### src/rtl/io_pkg.sv
// Shared constants for the input capture block: register map, input widths and button naming.
package io_pkg;

    localparam int SW_W  = 16;
    localparam int BTN_W = 5;
    localparam int IN_W  = SW_W + BTN_W;

    // Byte offsets of the four readable words
    localparam logic [3:0] REG_SW_OFS     = 4'h0;
    localparam logic [3:0] REG_BTN_OFS    = 4'h4;
    localparam logic [3:0] REG_FLAGS_OFS  = 4'h8;
    localparam logic [3:0] REG_STATUS_OFS = 4'hC;

    typedef enum logic [2:0] {
        BTN_C = 3'd0,
        BTN_U = 3'd1,
        BTN_L = 3'd2,
        BTN_R = 3'd3,
        BTN_D = 3'd4
    } btn_idx_e;

    // Byte lanes are ignored; only the word index selects a register
    function automatic logic [1:0] word_sel(input logic [3:0] ofs);
        return ofs[3:2];
    endfunction

endpackage

### src/rtl/input_debouncer.sv
// One-bit synchronizer plus sample-based debouncer; the sample tick is shared from the parent.
module input_debouncer
    import io_pkg::*;
#(
    parameter int STABLE_SAMPLES = 4
) (
    input  logic clk,
    input  logic reset,
    input  logic sample_tick,
    input  logic raw,
    output logic db
);

    localparam int CW = (STABLE_SAMPLES > 1) ? $clog2(STABLE_SAMPLES + 1) : 1;
    localparam logic [CW-1:0] LAST_CNT = CW'(STABLE_SAMPLES - 1);

    logic          meta_reg;
    logic          sync_reg;
    logic [CW-1:0] cnt_reg;
    logic [CW-1:0] cnt_next;
    logic          db_reg;
    logic          db_next;

    always_ff @(posedge clk or posedge reset) begin
        if (reset) begin
            meta_reg <= 1'b0;
            sync_reg <= 1'b0;
            cnt_reg  <= '0;
            db_reg   <= 1'b0;
        end else begin
            meta_reg <= raw;
            sync_reg <= meta_reg;
            cnt_reg  <= cnt_next;
            db_reg   <= db_next;
        end
    end

    // The tick that would bring the count to STABLE_SAMPLES accepts the new level instead
    always_comb begin
        cnt_next = cnt_reg;
        db_next  = db_reg;
        if (sample_tick) begin
            if (sync_reg != db_reg) begin
                if (cnt_reg == LAST_CNT) begin
                    db_next  = sync_reg;
                    cnt_next = '0;
                end else begin
                    cnt_next = cnt_reg + 1'b1;
                end
            end else begin
                cnt_next = '0;
            end
        end
    end

    assign db = db_reg;

endmodule

### src/rtl/input_capture_subsystem.sv
// Debounced switch/button capture with a registered read port and clear-on-read press flags.
// Define INPUT_IRQ_EN to add the press-pending irq output.
module input_capture_subsystem
    import io_pkg::*;
#(
    parameter int SAMPLE_DIV     = 25000,
    parameter int STABLE_SAMPLES = 4
) (
    input  logic              clk,
    input  logic              reset,
    input  logic [SW_W-1:0]   sw,
    input  logic [BTN_W-1:0]  btn,
    input  logic              rd_en,
    input  logic [3:0]        rd_addr,
    output logic [31:0]       rd_data,
    output logic              rd_valid
`ifdef INPUT_IRQ_EN
    ,
    output logic              irq
`endif
);

    localparam int PW = (SAMPLE_DIV > 1) ? $clog2(SAMPLE_DIV) : 1;
    localparam logic [PW-1:0] PRE_LAST = PW'(SAMPLE_DIV - 1);

    localparam logic [1:0] SW_WORD     = REG_SW_OFS[3:2];
    localparam logic [1:0] BTN_WORD    = REG_BTN_OFS[3:2];
    localparam logic [1:0] FLAGS_WORD  = REG_FLAGS_OFS[3:2];
    localparam logic [1:0] STATUS_WORD = REG_STATUS_OFS[3:2];

    logic [PW-1:0]    pre_reg;
    logic [PW-1:0]    pre_next;
    logic             sample_tick;

    logic [IN_W-1:0]  raw_vec;
    logic [IN_W-1:0]  db_vec;
    logic [SW_W-1:0]  sw_db;
    logic [BTN_W-1:0] btn_db;

    logic [BTN_W-1:0] btn_db_prev_reg;
    logic [BTN_W-1:0] press_rise;
    logic [BTN_W-1:0] flags_reg;
    logic [BTN_W-1:0] flags_next;
    logic             flags_rd;

    logic [31:0]      rd_data_reg;
    logic [31:0]      rd_data_next;
    logic             rd_valid_reg;

    // Sample prescaler
    always_comb begin
        sample_tick = (pre_reg == PRE_LAST);
        pre_next    = sample_tick ? '0 : pre_reg + 1'b1;
    end

    always_ff @(posedge clk or posedge reset) begin
        if (reset) begin
            pre_reg <= '0;
        end else begin
            pre_reg <= pre_next;
        end
    end

    // Switches occupy the low bits, buttons the high bits of the debouncer bank
    assign raw_vec = {btn, sw};

    generate
        for (genvar gi = 0; gi < IN_W; gi++) begin : g_db
            input_debouncer #(
                .STABLE_SAMPLES (STABLE_SAMPLES)
            ) u_db (
                .clk         (clk),
                .reset       (reset),
                .sample_tick (sample_tick),
                .raw         (raw_vec[gi]),
                .db          (db_vec[gi])
            );
        end
    endgenerate

    assign sw_db  = db_vec[SW_W-1:0];
    assign btn_db = db_vec[IN_W-1:SW_W];

    // A press set and a clear-on-read landing together leave the flag set
    always_comb begin
        press_rise = btn_db & ~btn_db_prev_reg;
        flags_rd   = rd_en && (word_sel(rd_addr) == FLAGS_WORD);
        flags_next = (flags_reg & ~{BTN_W{flags_rd}}) | press_rise;
    end

    always_comb begin
        rd_data_next = '0;
        if (rd_en) begin
            unique case (word_sel(rd_addr))
                SW_WORD:     rd_data_next = {{(32 - SW_W){1'b0}}, sw_db};
                BTN_WORD:    rd_data_next = {{(32 - BTN_W){1'b0}}, btn_db};
                FLAGS_WORD:  rd_data_next = {{(32 - BTN_W){1'b0}}, flags_reg};
                STATUS_WORD: rd_data_next = {31'b0, |flags_reg};
                default:     rd_data_next = '0;
            endcase
        end
    end

    always_ff @(posedge clk or posedge reset) begin
        if (reset) begin
            btn_db_prev_reg <= '0;
            flags_reg       <= '0;
            rd_data_reg     <= '0;
            rd_valid_reg    <= 1'b0;
        end else begin
            btn_db_prev_reg <= btn_db;
            flags_reg       <= flags_next;
            rd_valid_reg    <= rd_en;
            if (rd_en) begin
                rd_data_reg <= rd_data_next;
            end
        end
    end

    assign rd_data  = rd_data_reg;
    assign rd_valid = rd_valid_reg;

`ifdef INPUT_IRQ_EN
    logic irq_reg;

    always_ff @(posedge clk or posedge reset) begin
        if (reset) begin
            irq_reg <= 1'b0;
        end else begin
            irq_reg <= |flags_reg;
        end
    end

    assign irq = irq_reg;
`endif

endmodule

### config.mk
export PLATFORM = asap7
export DESIGN_NAME = input_capture_subsystem
export DESIGN_NICKNAME = d
export VERILOG_FILES = /design/src/rtl/io_pkg.sv /design/src/rtl/input_debouncer.sv /design/src/rtl/input_capture_subsystem.sv
export SDC_FILE = /design/constraint.sdc
export NUM_CORES = 1
export LEC_CHECK = 0
export BUFFER_PORTS_ARGS = -buffer_cell BUFx3_ASAP7_75t_R
export CAP_MARGIN = 15
export CORE_MARGIN = 2
export CORE_UTILIZATION = 50
export CORNER = BC
export CTS_CLUSTER_DIAMETER = 50
export DETAILED_ROUTE_END_ITERATION = 16
export PLACE_DENSITY = 0.7
export SYNTH_ARGS = -nofsm -noshare
export SYNTH_HDL_FRONTEND = slang
export SYNTH_SLANG_ARGS = --single-unit
### constraint.sdc
# times in ps, capacitances in fF
create_clock -name clk -period 400 [get_ports clk]
set_clock_uncertainty 5 [all_clocks]
set_input_delay 60 -clock clk [delete_from_list [all_inputs] [get_ports clk]]
set_output_delay 60 -clock clk [all_outputs]
set_load 0.5 [all_outputs]
---- Word level (Yosys, flattened, before mapping) ----
Index checks and enable logic that the tools add are counted.
word-level totals
  flip-flop bits (word level) ............. 184
  input bits .............................. 28
  output and inout bits ................... 33
  word-level logic and storage cells ...... 230
operators by class
  add/subtract/negate cells ............... 22
  equal/unequal tests ..................... 46
  muxes and demuxes ....................... 44
  bitwise operators ....................... 5
  reduce and logical (&&, ||, !) cells .... 24
operators with widths
  operator                                                               count
  32-bit case mux with 4 select lines                                    1
  3-bit 2-to-1 mux                                                       42
  3-bit by 1-bit adder with 3-bit output, second input constant          21
  3-bit by 2-bit equality test with 1-bit output, second input constant  21
  3-bit AND reduction                                                    21
  1-bit inequality test                                                  21
  15-bit by 1-bit adder with 15-bit output, second input constant        1
  15-bit equality test, second input constant                            1
  15-bit 2-to-1 mux                                                      1
  5-bit bitwise AND                                                      2
  5-bit inverter                                                         2
  5-bit bitwise OR                                                       1
  5-bit OR reduction                                                     1
  2-bit equality test, second input constant                             2
  2-bit by 1-bit equality test with 1-bit output, second input constant  1
  2-bit zero test                                                        1
  1-bit logical AND                                                      1

---- Depth between registers and ports, before layout ----
Gate-level depths: netlist of run 1.
  depth after elaboration ................. 5
  gate-level depth with buffers ........... 7
  gate-level depth less buffers ........... 4

---- Modules after synthesis ----
Synthesis of run 1 repeated with hierarchy kept, for this count alone.
second synthesis, totals
  cells, all modules ...................... 749
  area, all modules ....................... 115.634 um^2
by module, submodules not included
  module                   times used  cells each  area each (um^2)  sequential area each (um^2)
  input_debouncer          21          27          4.155             2.274
  input_capture_subsystem  1           182         28.373            15.921

---- Least setup slack after synthesis of run 1 ----
OpenSTA, ideal clock, no wires.
  kind .................................... register to register
  from .................................... reg pre_reg[8]
  to ...................................... reg g_db[16].u_db.db_reg
  library setup time ...................... 15.1 ps
  data arrival time ....................... 179.9 ps
  required time ........................... 379.9 ps
  setup slack ............................. 200.0 ps
  cell stages (with the launch flop) ...... 6
  buffers on the path ..................... 1
  period minus slack after synthesis ...... 200.0 ps
  path through ............................ DFFASRHQNx1 OR2x4 OR5x1 BUFx3 OR5x1 AOI21x1
between the ends
  longest elaborated chain between the ends .. 2
RTL lines
  what                           RTL line                       text
  from (decl)                    input_capture_subsystem.sv:31  logic [PW-1:0] pre_reg;
  from (signal assigned)         input_capture_subsystem.sv:60  pre_reg <= pre_next;
  15-bit equality test           input_capture_subsystem.sv:52  sample_tick = (pre_reg == PRE_LAST);
  3-bit AND reduction (no line)  -
  to (signal assigned)           input_debouncer.sv:34          db_reg <= db_next;
  to (decl)                      input_debouncer.sv:21          logic db_reg;
Every way passes these cells.
A chain may end at the register's enable or synchronous reset.

---- Worst setup path in the final report of run 1 ----
  from .................................... reg pre_reg[10]
  to ...................................... reg pre_reg[8]
between the ends
  longest elaborated chain between the ends .. 2
RTL lines
  what                  RTL line                       text
  15-bit equality test  input_capture_subsystem.sv:52
  15-bit 2-to-1 mux     input_capture_subsystem.sv:53  pre_next = sample_tick ? '0 : pre_reg + 1'b1;
  net pre_next[8]       input_capture_subsystem.sv:32  logic [PW-1:0] pre_next;
The timed path passes the listed nets, and every way through them passes these cells.

==> impl_summary.log, run 1 <==
INFO  metric rsz0062_at_grt = no
INFO  metric globalRoute.totalOverflow = 0
INFO  metric worst_slew_margin_rel = ~36%
INFO  metric ordered_cell_list_for_the_critical_path = AND2x2 > AND5x2 > NAND2x2 > OA211x2
INFO  metric cp_top_family = simple AND/OR/NAND/NOR gates
INFO  metric dr_total_vias = ~7.3k
INFO  metric placed_area = ~120 um2
INFO  metric placement.io_buffers = 42
INFO  metric design.core.area = between 200 and 250 um2
INFO  metric max_root_sink_buffers = 2
INFO  metric layout_worst_path_cycle_share = around 66%
INFO  metric initial_utilization = about half
INFO  metric clock_sink_count = ~170
INFO  metric run_status = complete, no violations
INFO  metric number_of_global_route_vias_before_repair = ~6.7k
INFO  metric wl_m4 = between 150 and 200 um
INFO  metric netSwitchingFraction = between 20% and 30%
INFO  metric setup-tns-final = 0 ps
INFO  metric gp_congestion = approximately 0.56
INFO  metric netlist.area_leader.share = roughly 57%
INFO  metric cp_data_required_time = around 450 ps
INFO  metric worst_path_max_delay_cell = OA211x2_ASAP7_75t_R
INFO  metric final-hold-violation-count = 0
INFO  metric finalHoldWorstSlack = about 9.7 ps
INFO  metric critical_path_buf_inv_count = 0
INFO  metric worstSetupStartpointType = register
INFO  metric clock_latency = around 63 ps
INFO  metric timing.fmax = 3810 MHz
INFO  metric tightest_slew = just over 200 ps
INFO  metric total_switching_power = just over 300 uW
INFO  metric synthDominantAreaCellType = DFFASRHQNx1_ASAP7_75t_R
INFO  metric post_route_cell_area = roughly 130 um2
INFO  metric post_synth_main_area_contributors = DFFASRHQNx1_ASAP7_75t_R, INVx1_ASAP7_75t_R, AND4x1_ASAP7_75t_R, OA21x2_ASAP7_75t_R, XOR2x2_ASAP7_75t_R
INFO  metric die_h = approximately 19 um
INFO  metric die_width = 18.9 um
INFO  metric vias_per_cell = 6.99
INFO  metric p_per_area = 8030 nW/um2
INFO  metric synth-seq-cells = about 170
INFO  metric setup_viol_count_final = 0
INFO  metric worst_path_largest_cell_delay = between 60 and 70 ps
INFO  metric post-route-min-period = 262 ps
INFO  metric arrival = 315 ps
INFO  metric post_synth_num_cell_types = 32
INFO  metric pwr-share-seq = around 39%
INFO  metric drt_pass1_iterations = 6
INFO  metric cp_max_fo = a little under 70
INFO  metric first_pass_grt_wire_length = roughly 3200 um
INFO  metric drtIter0Drc = around 240
INFO  metric tritoncts = built
INFO  metric internal-power = around 750 uW
INFO  metric post-route-drc-count = 0
INFO  metric number_of_maximum_capacitance_violations = 0
INFO  metric worst_ir_drop_vdd = between 2 and 3 mV
INFO  metric numCtsBuffers = 17
INFO  metric final-max-slew-violation-count = 0
INFO  metric routed_wl = between 1500 and 2000 um
INFO  metric worstHoldPathType = input pin to register
INFO  metric clock_slew_seen_by_the_registers_of_the_worst_setup_and_hold_paths = between 10 and 15 ps
INFO  metric netlist_instances = between 600 and 700
INFO  metric route.antenna.remaining_nets = 0
INFO  metric row_count = 54
INFO  metric m2_length = between 700 and 800 um
INFO  metric timing_worst_setup_path_type = register to register
INFO  metric htreeDepth = 4
INFO  metric critical_path.endpoint_type = register
INFO  metric num_antenna_cells = 0
INFO  metric dpl_wire_length = between 1000 and 1500 um
INFO  metric syn_avg_cell_area = approximately 0.16 um2
INFO  metric post_route_cells_drive_above_1_share = around 27%
INFO  metric ys.warnings.count = 1
INFO  metric grt_util_overall = 6.73%
INFO  metric netlist_area = approximately 110 um2
INFO  metric areaGrowthSynthToFinish = 18.2%
INFO  metric dr_wl_m3 = about 1000 um
INFO  metric final_net_count = between 900 and 1k
INFO  metric final_cell_mix = DFFASRHQNx1_ASAP7_75t_R, TIEHIx1_ASAP7_75t_R, INVx1_ASAP7_75t_R
INFO  metric power.combinational.fraction = approximately 7.4%
INFO  metric routed_wire_length_per_instance = 1.90 um
INFO  metric area_enclosed_by_the_die_boundary = 357 um2
INFO  metric io_pins = slightly above 60
INFO  metric static-leakage-power = 57.2 nW
INFO  metric clock-root-buffer = BUFx4_ASAP7_75t_R
INFO  metric grt_start_max_net_pins = 70
INFO  metric clockPowerShare = between 50 and 60%
INFO  metric flip_flop_count_of_the_largest_register_all_copies_and_words_added = 63
INFO  metric yosysSeqAreaShare = a little under three fifths
-- worst reg2reg max path, stage by stage, from the launching register on --
cell                     delay (ps)
DFFASRHQNx1_ASAP7_75t_R          54
AND2x2_ASAP7_75t_R               22
AND5x2_ASAP7_75t_R               32
NAND2x2_ASAP7_75t_R              45
OA211x2_ASAP7_75t_R              99
-- layer usage --
layer	track usage, %	share of wire (%)	vias to the layer above
M4	2.14	9.1	66
M5	1.88	2.8	0
M7	0	0	-
M1	-	-	2657
M2	14.9	36	4096
M3	13.9	52	463
M6	0	0	0
-- power by group through the flow --
stage	combinational [mW]	sequential (mW)	clock, mW
final	0.0776	0.405	0.569
after global routing	0.0829	0.406	0.597
after CTS	0.0755	0.406	0.577
after detailed placement	0.0679	0.415	0
after global placement	0.0670	0.415	0
after floorplan	0.0549	0.416	0
-- path summary, 6_finish.rpt --
| kind | from | endpoint | slack (ps) | cells past startpoint |
|---|---|---|---|---|
| setup / recovery | pre_reg[10] | pre_reg[8] | 138 | 4 |
| hold / removal | rd_en | rd_valid | 10 | 1 |
| setup reg to reg | pre_reg[10] | pre_reg[8] | 138 | 4 |
| hold reg to reg | g_db[20].u_db.meta_reg | g_db[20].u_db.sync_reg | 24 | 1 |
| max in group asynchronous | reset | g_db[7].u_db.sync_reg | 259 | 3 |
| min in group asynchronous | reset | g_db[15].u_db.meta_reg | 19 | 2 |
-- cells in the mapped netlist --
library cell,instances
OA211x2_ASAP7_75t_R,6
AO221x1_ASAP7_75t_R,3
AND5x1_ASAP7_75t_R,21
AOI21x1_ASAP7_75t_R,25
AO221x2_ASAP7_75t_R,18
OR2x4_ASAP7_75t_R,1
INVx1_ASAP7_75t_R,113
AND4x1_ASAP7_75t_R,44
XNOR2x2_ASAP7_75t_R,2
TIELOx1_ASAP7_75t_R,1
OR3x1_ASAP7_75t_R,8
BUFx2_ASAP7_75t_R,40
OAI21x1_ASAP7_75t_R,4
NAND2x2_ASAP7_75t_R,1
AND5x2_ASAP7_75t_R,1
XOR2x2_ASAP7_75t_R,25
OR5x1_ASAP7_75t_R,23
OA21x2_ASAP7_75t_R,43
DFFASRHQNx1_ASAP7_75t_R,168
NOR2x1_ASAP7_75t_R,9
BUFx3_ASAP7_75t_R,4
OR2x2_ASAP7_75t_R,3
AO21x1_ASAP7_75t_R,32
BUFx4f_ASAP7_75t_R,1
OAI22x1_ASAP7_75t_R,12
AO32x1_ASAP7_75t_R,1
NOR3x1_ASAP7_75t_R,1
AND3x1_ASAP7_75t_R,25
AND2x2_ASAP7_75t_R,31
TIEHIx1_ASAP7_75t_R,1
NAND2x1_ASAP7_75t_R,6
OR4x1_ASAP7_75t_R,4
-- cell type report --
cell class	instances	area, um2
tie cells	184	8.05
clock buffers	21	4.24
repair buffers	88	7.20
well taps	108	3.15
clock inverters	11	1.02
inverters	113	4.97
flip-flops and latches	168	63.7
fillers	1040	84.7
multi-input cells	349	38.7
-- through the flow --
step	total power, mW	cells	setup WS (ps)	util [%]
after global routing	1.09	1042	133	60.7
after floorplan	0.471	859	19.0	-
after global placement	0.482	968	156	56.9
after CTS	1.06	1035	149	60.5
final	1.05	1042	138	60.7
after detailed placement	0.483	968	143	56.9
-- logic make-up (layout without fill, tap and decap cells) --
| family | count (synthesis) | in the layout | share of synthesized area [%] |
|---|---|---|---|
| and+or+nand+nor | 178 | 178 | 16.2 |
| buffers and inverters | 158 | 233 | 7.51 |
| DFF | 168 | 168 | 57.5 |
| AOI/OAI and AO/OA | 144 | 144 | 14.9 |
| xor gates and xnor gates | 27 | 27 | 3.91 |
| other | 2 | 184 | 0.0789 |
-- timing repair --
item / CTS / global route
hold endpoints to repair: 21 / 7
gates resized for setup: 0 / 0
setup buffers: 0 / 0
hold buffers: 35 / 7
Note: power is estimated with default switching activity, not from simulation.
==> run 2, diff against run 1 <==
--- a/config.mk
+++ b/config.mk
@@ -12,7 +12,7 @@
 export CORNER = BC
 export CTS_CLUSTER_DIAMETER = 50
 export DETAILED_ROUTE_END_ITERATION = 16
-export PLACE_DENSITY = 0.7
+export PLACE_DENSITY = 0.73
 export SYNTH_ARGS = -nofsm -noshare
 export SYNTH_HDL_FRONTEND = slang
 export SYNTH_SLANG_ARGS = --single-unit
==> constraint.sdc (replaced) <==
# times in ps, capacitances in fF
create_clock -name clk -period 219 [get_ports clk]
set_clock_uncertainty 5 [all_clocks]
set_input_delay 32.85 -clock clk [delete_from_list [all_inputs] [get_ports clk]]
set_output_delay 32.85 -clock clk [all_outputs]
set_load 0.5 [all_outputs]
==> run 2 against run 1 <==
Against the previous run: maximum frequency is 21% higher; combinational power is 120% higher; via count is 1.4% higher; first-iteration DRC count is 26% lower; sequential power is 83% higher; worst hold slack worse by 7.0 ps; sequential share of layout area is 2.2 points lower; critical path depth is 1 higher; setup slack worse by 130 ps; global-route usage is 0.15 points higher; critical path type unchanged; wire length is 0.40% higher; die area stayed put.
==> impl_summary.log, run 2 (synthesis gave the netlist of run 1 again) <==
INFO  metric layout_worst_path_cycle_share = 98.6%
INFO  metric placed_cells_incl_taps = roughly 1,000
INFO  metric timing_worst_setup_path_type = register to register
INFO  metric io_pins = 61
INFO  metric final-hold-violation-count = 0
INFO  metric rsz0062_at_grt = no
INFO  metric dpl_wire_length = 1340 um
INFO  metric placement.io_buffers = 42
INFO  metric vias_per_cell = 6.60
INFO  metric initial_utilization = between 50% and 60%
INFO  metric number_of_global_route_vias_before_repair = just under 7k
INFO  metric gp_congestion = between 0.5 and 0.6
INFO  metric htreeDepth = 4
INFO  metric cp_data_required_time = between 200 and 300 ps
INFO  metric worst_slew_margin_rel = approximately two thirds
INFO  metric areaGrowthSynthToFinish = 23.9%
INFO  metric clock-root-buffer = BUFx4_ASAP7_75t_R
INFO  metric critical_path.endpoint_type = register
INFO  metric post-route-drc-count = 0
INFO  metric final-max-slew-violation-count = 0
INFO  metric tritoncts = built
INFO  metric cp_max_fo = 24
INFO  metric max_root_sink_buffers = 2
INFO  metric critical_path_buf_inv_count = 1
INFO  metric tightest_slew = around 110 ps
INFO  metric final_cell_mix = DFFASRHQNx1_ASAP7_75t_R, TIEHIx1_ASAP7_75t_R, INVx1_ASAP7_75t_R
INFO  metric design.core.area = 216 um2
INFO  metric final_net_count = about 1.0k
INFO  metric cp_top_family = simple AND/OR/NAND/NOR gates
INFO  metric static-leakage-power = 63.6 nW
INFO  metric drtIter0Drc = between 150 and 200
INFO  metric p_per_area = between 10,000 and 15,000 nW/um2
INFO  metric numCtsBuffers = 17
INFO  metric routed_wire_length_per_instance = between 1.5 and 2 um
INFO  metric setup_viol_count_final = 0
INFO  metric placed_area = between 100 and 150 um2
INFO  metric post-route-min-period = between 200 and 250 ps
INFO  metric grt_start_max_net_pins = 37
INFO  metric globalRoute.totalOverflow = 0
INFO  metric run_status = complete, no violations
INFO  metric grt_util_overall = under 10%
INFO  metric clock_sink_count = 168
INFO  metric startpoint_of_the_worst_register_to_register_path = pre_reg[7]
INFO  metric number_of_maximum_capacitance_violations = 0
INFO  metric routed_wl = 1990 um
INFO  metric layoutNonFillerInstCount = 1,118
INFO  metric worst_path_largest_cell_delay = roughly 54 ps
INFO  metric first_pass_grt_wire_length = 3300 um
INFO  metric flip_flop_count_of_the_largest_register_all_copies_and_words_added = 63
INFO  metric rr_worst_depth = 5
INFO  metric critical_path.endpoint = g_db[18].u_db.cnt_reg[1]
INFO  metric regToRegEndpoint = g_db[18].u_db.cnt_reg[1]
INFO  metric area_enclosed_by_the_die_boundary = 357 um2
INFO  metric regToRegSetupSlack = 3 ps
INFO  metric clock_latency = between 60 and 70 ps
INFO  metric cp_num_cells = 5
INFO  metric post_route_cells_drive_above_1_share = between 30% and 40%
INFO  metric worst_ir_drop_vdd = ~5.8 mV
INFO  metric die_h = 18.9 um
INFO  metric timing.fmax = 4630 MHz
INFO  metric post_route_cell_area = approximately 140 um2
INFO  metric dr_total_vias = ~7.4k
INFO  metric ordered_cell_list_for_the_critical_path = NOR2x1 > AND5x2 > BUFx6f > AND5x1 > AO221x2
INFO  metric worstHoldPathType = input pin to asynchronous set/reset pin
INFO  metric setup.worst_path.start = pre_reg[7]
INFO  metric arrival = between 200 and 300 ps
INFO  metric die_width = 18.9 um
INFO  metric worstSetupStartpointType = register
INFO  metric drt_pass1_iterations = 4
INFO  metric row_count = 54
INFO  metric setup-tns-final = 0 ps
INFO  metric power = approximately 1.9 mW
INFO  metric route.antenna.remaining_nets = 0
INFO  metric num_antenna_cells = 0
INFO  metric worst_path_max_delay_cell = DFFASRHQNx1_ASAP7_75t_R
INFO  metric cts_repair_resize_count = 0
INFO  metric clock_slew_seen_by_the_registers_of_the_worst_setup_and_hold_paths = about 12 ps
run 2: cell count changes in the layout (fill, tap and decap cells not counted), sizes merged:
cell	delta
BUF	+81
INV	-5
run 2: worst min-delay path by stage:
stage,to,cells after the start,start
6_report,g_db[15].u_db.meta_reg,4,reset
3_5_place_dp,g_db[14].u_db.sync_reg,1,g_db[14].u_db.meta_reg
2_1_floorplan,g_db[0].u_db.meta_reg,0,sw[0]
3_3_place_gp,g_db[12].u_db.sync_reg,1,g_db[12].u_db.meta_reg
5_1_grt,rd_data[2],4,rd_addr[3]
4_1_cts,rd_data[1],4,rd_en
run 2: worst reg2reg max path, delay by kind of cell (launching register included):
kind	cells	stage delay [ps]
flip-flops	1	54
AO/OA/AOI/OAI	1	17
buffers and inverters	1	24
AND/OR/NAND/NOR	3	101
run 2: report_power, final:
part,total [mW],leakage [nW],switching [mW],internal (mW)
Sequential,0.741,17.7,0.0110,0.730
Clock,0.985,4.44,0.420,0.564
Combinational,0.167,41.5,0.0920,0.0753
run 2: area by class of cell:
class / count / area (um2)
tie: 184 / 8.05
multi-input combinational: 349 / 38.7
clock inverter: 6 / 0.481
tap: 108 / 3.15
clock buffer: 24 / 4.40
sequential: 168 / 63.7
fill: 1057 / 78.4
timing repair buffer: 166 / 13.9
inverter: 113 / 4.97
run 2: repair_timing:
action,CTS,global route
setup endpoints to repair,0,5
setup buffers,0,1
hold buffers,90,1
hold endpoints to repair,59,1
run 2: per-layer routing:
metal | track usage (%) | wire [um] | vias up
M6 | 0 | 0 | 0
M1 | - | - | 2811
M2 | 16.4 | 775 | 4148
M3 | 13.6 | 996 | 375
M4 | 1.67 | 164 | 48
M7 | 0 | 0 | -
M5 | 2.09 | 53 | 0
run 2: per-stage QoR:
| stage | hold slack (ps) | worst slack (ps) | util (%) |
|---|---|---|---|
| 4_1_cts | 0.0916 | 5.41 | 63.6 |
| 3_5_place_dp | 26.1 | 10.2 | 58.3 |
| 5_1_grt | 0.841 | 0.956 | 63.7 |
| 6_report | 2.71 | 2.98 | 63.7 |
| 3_3_place_gp | 26.1 | 11.4 | 58.3 |
| 2_1_floorplan | 17.9 | 19.0 | - |
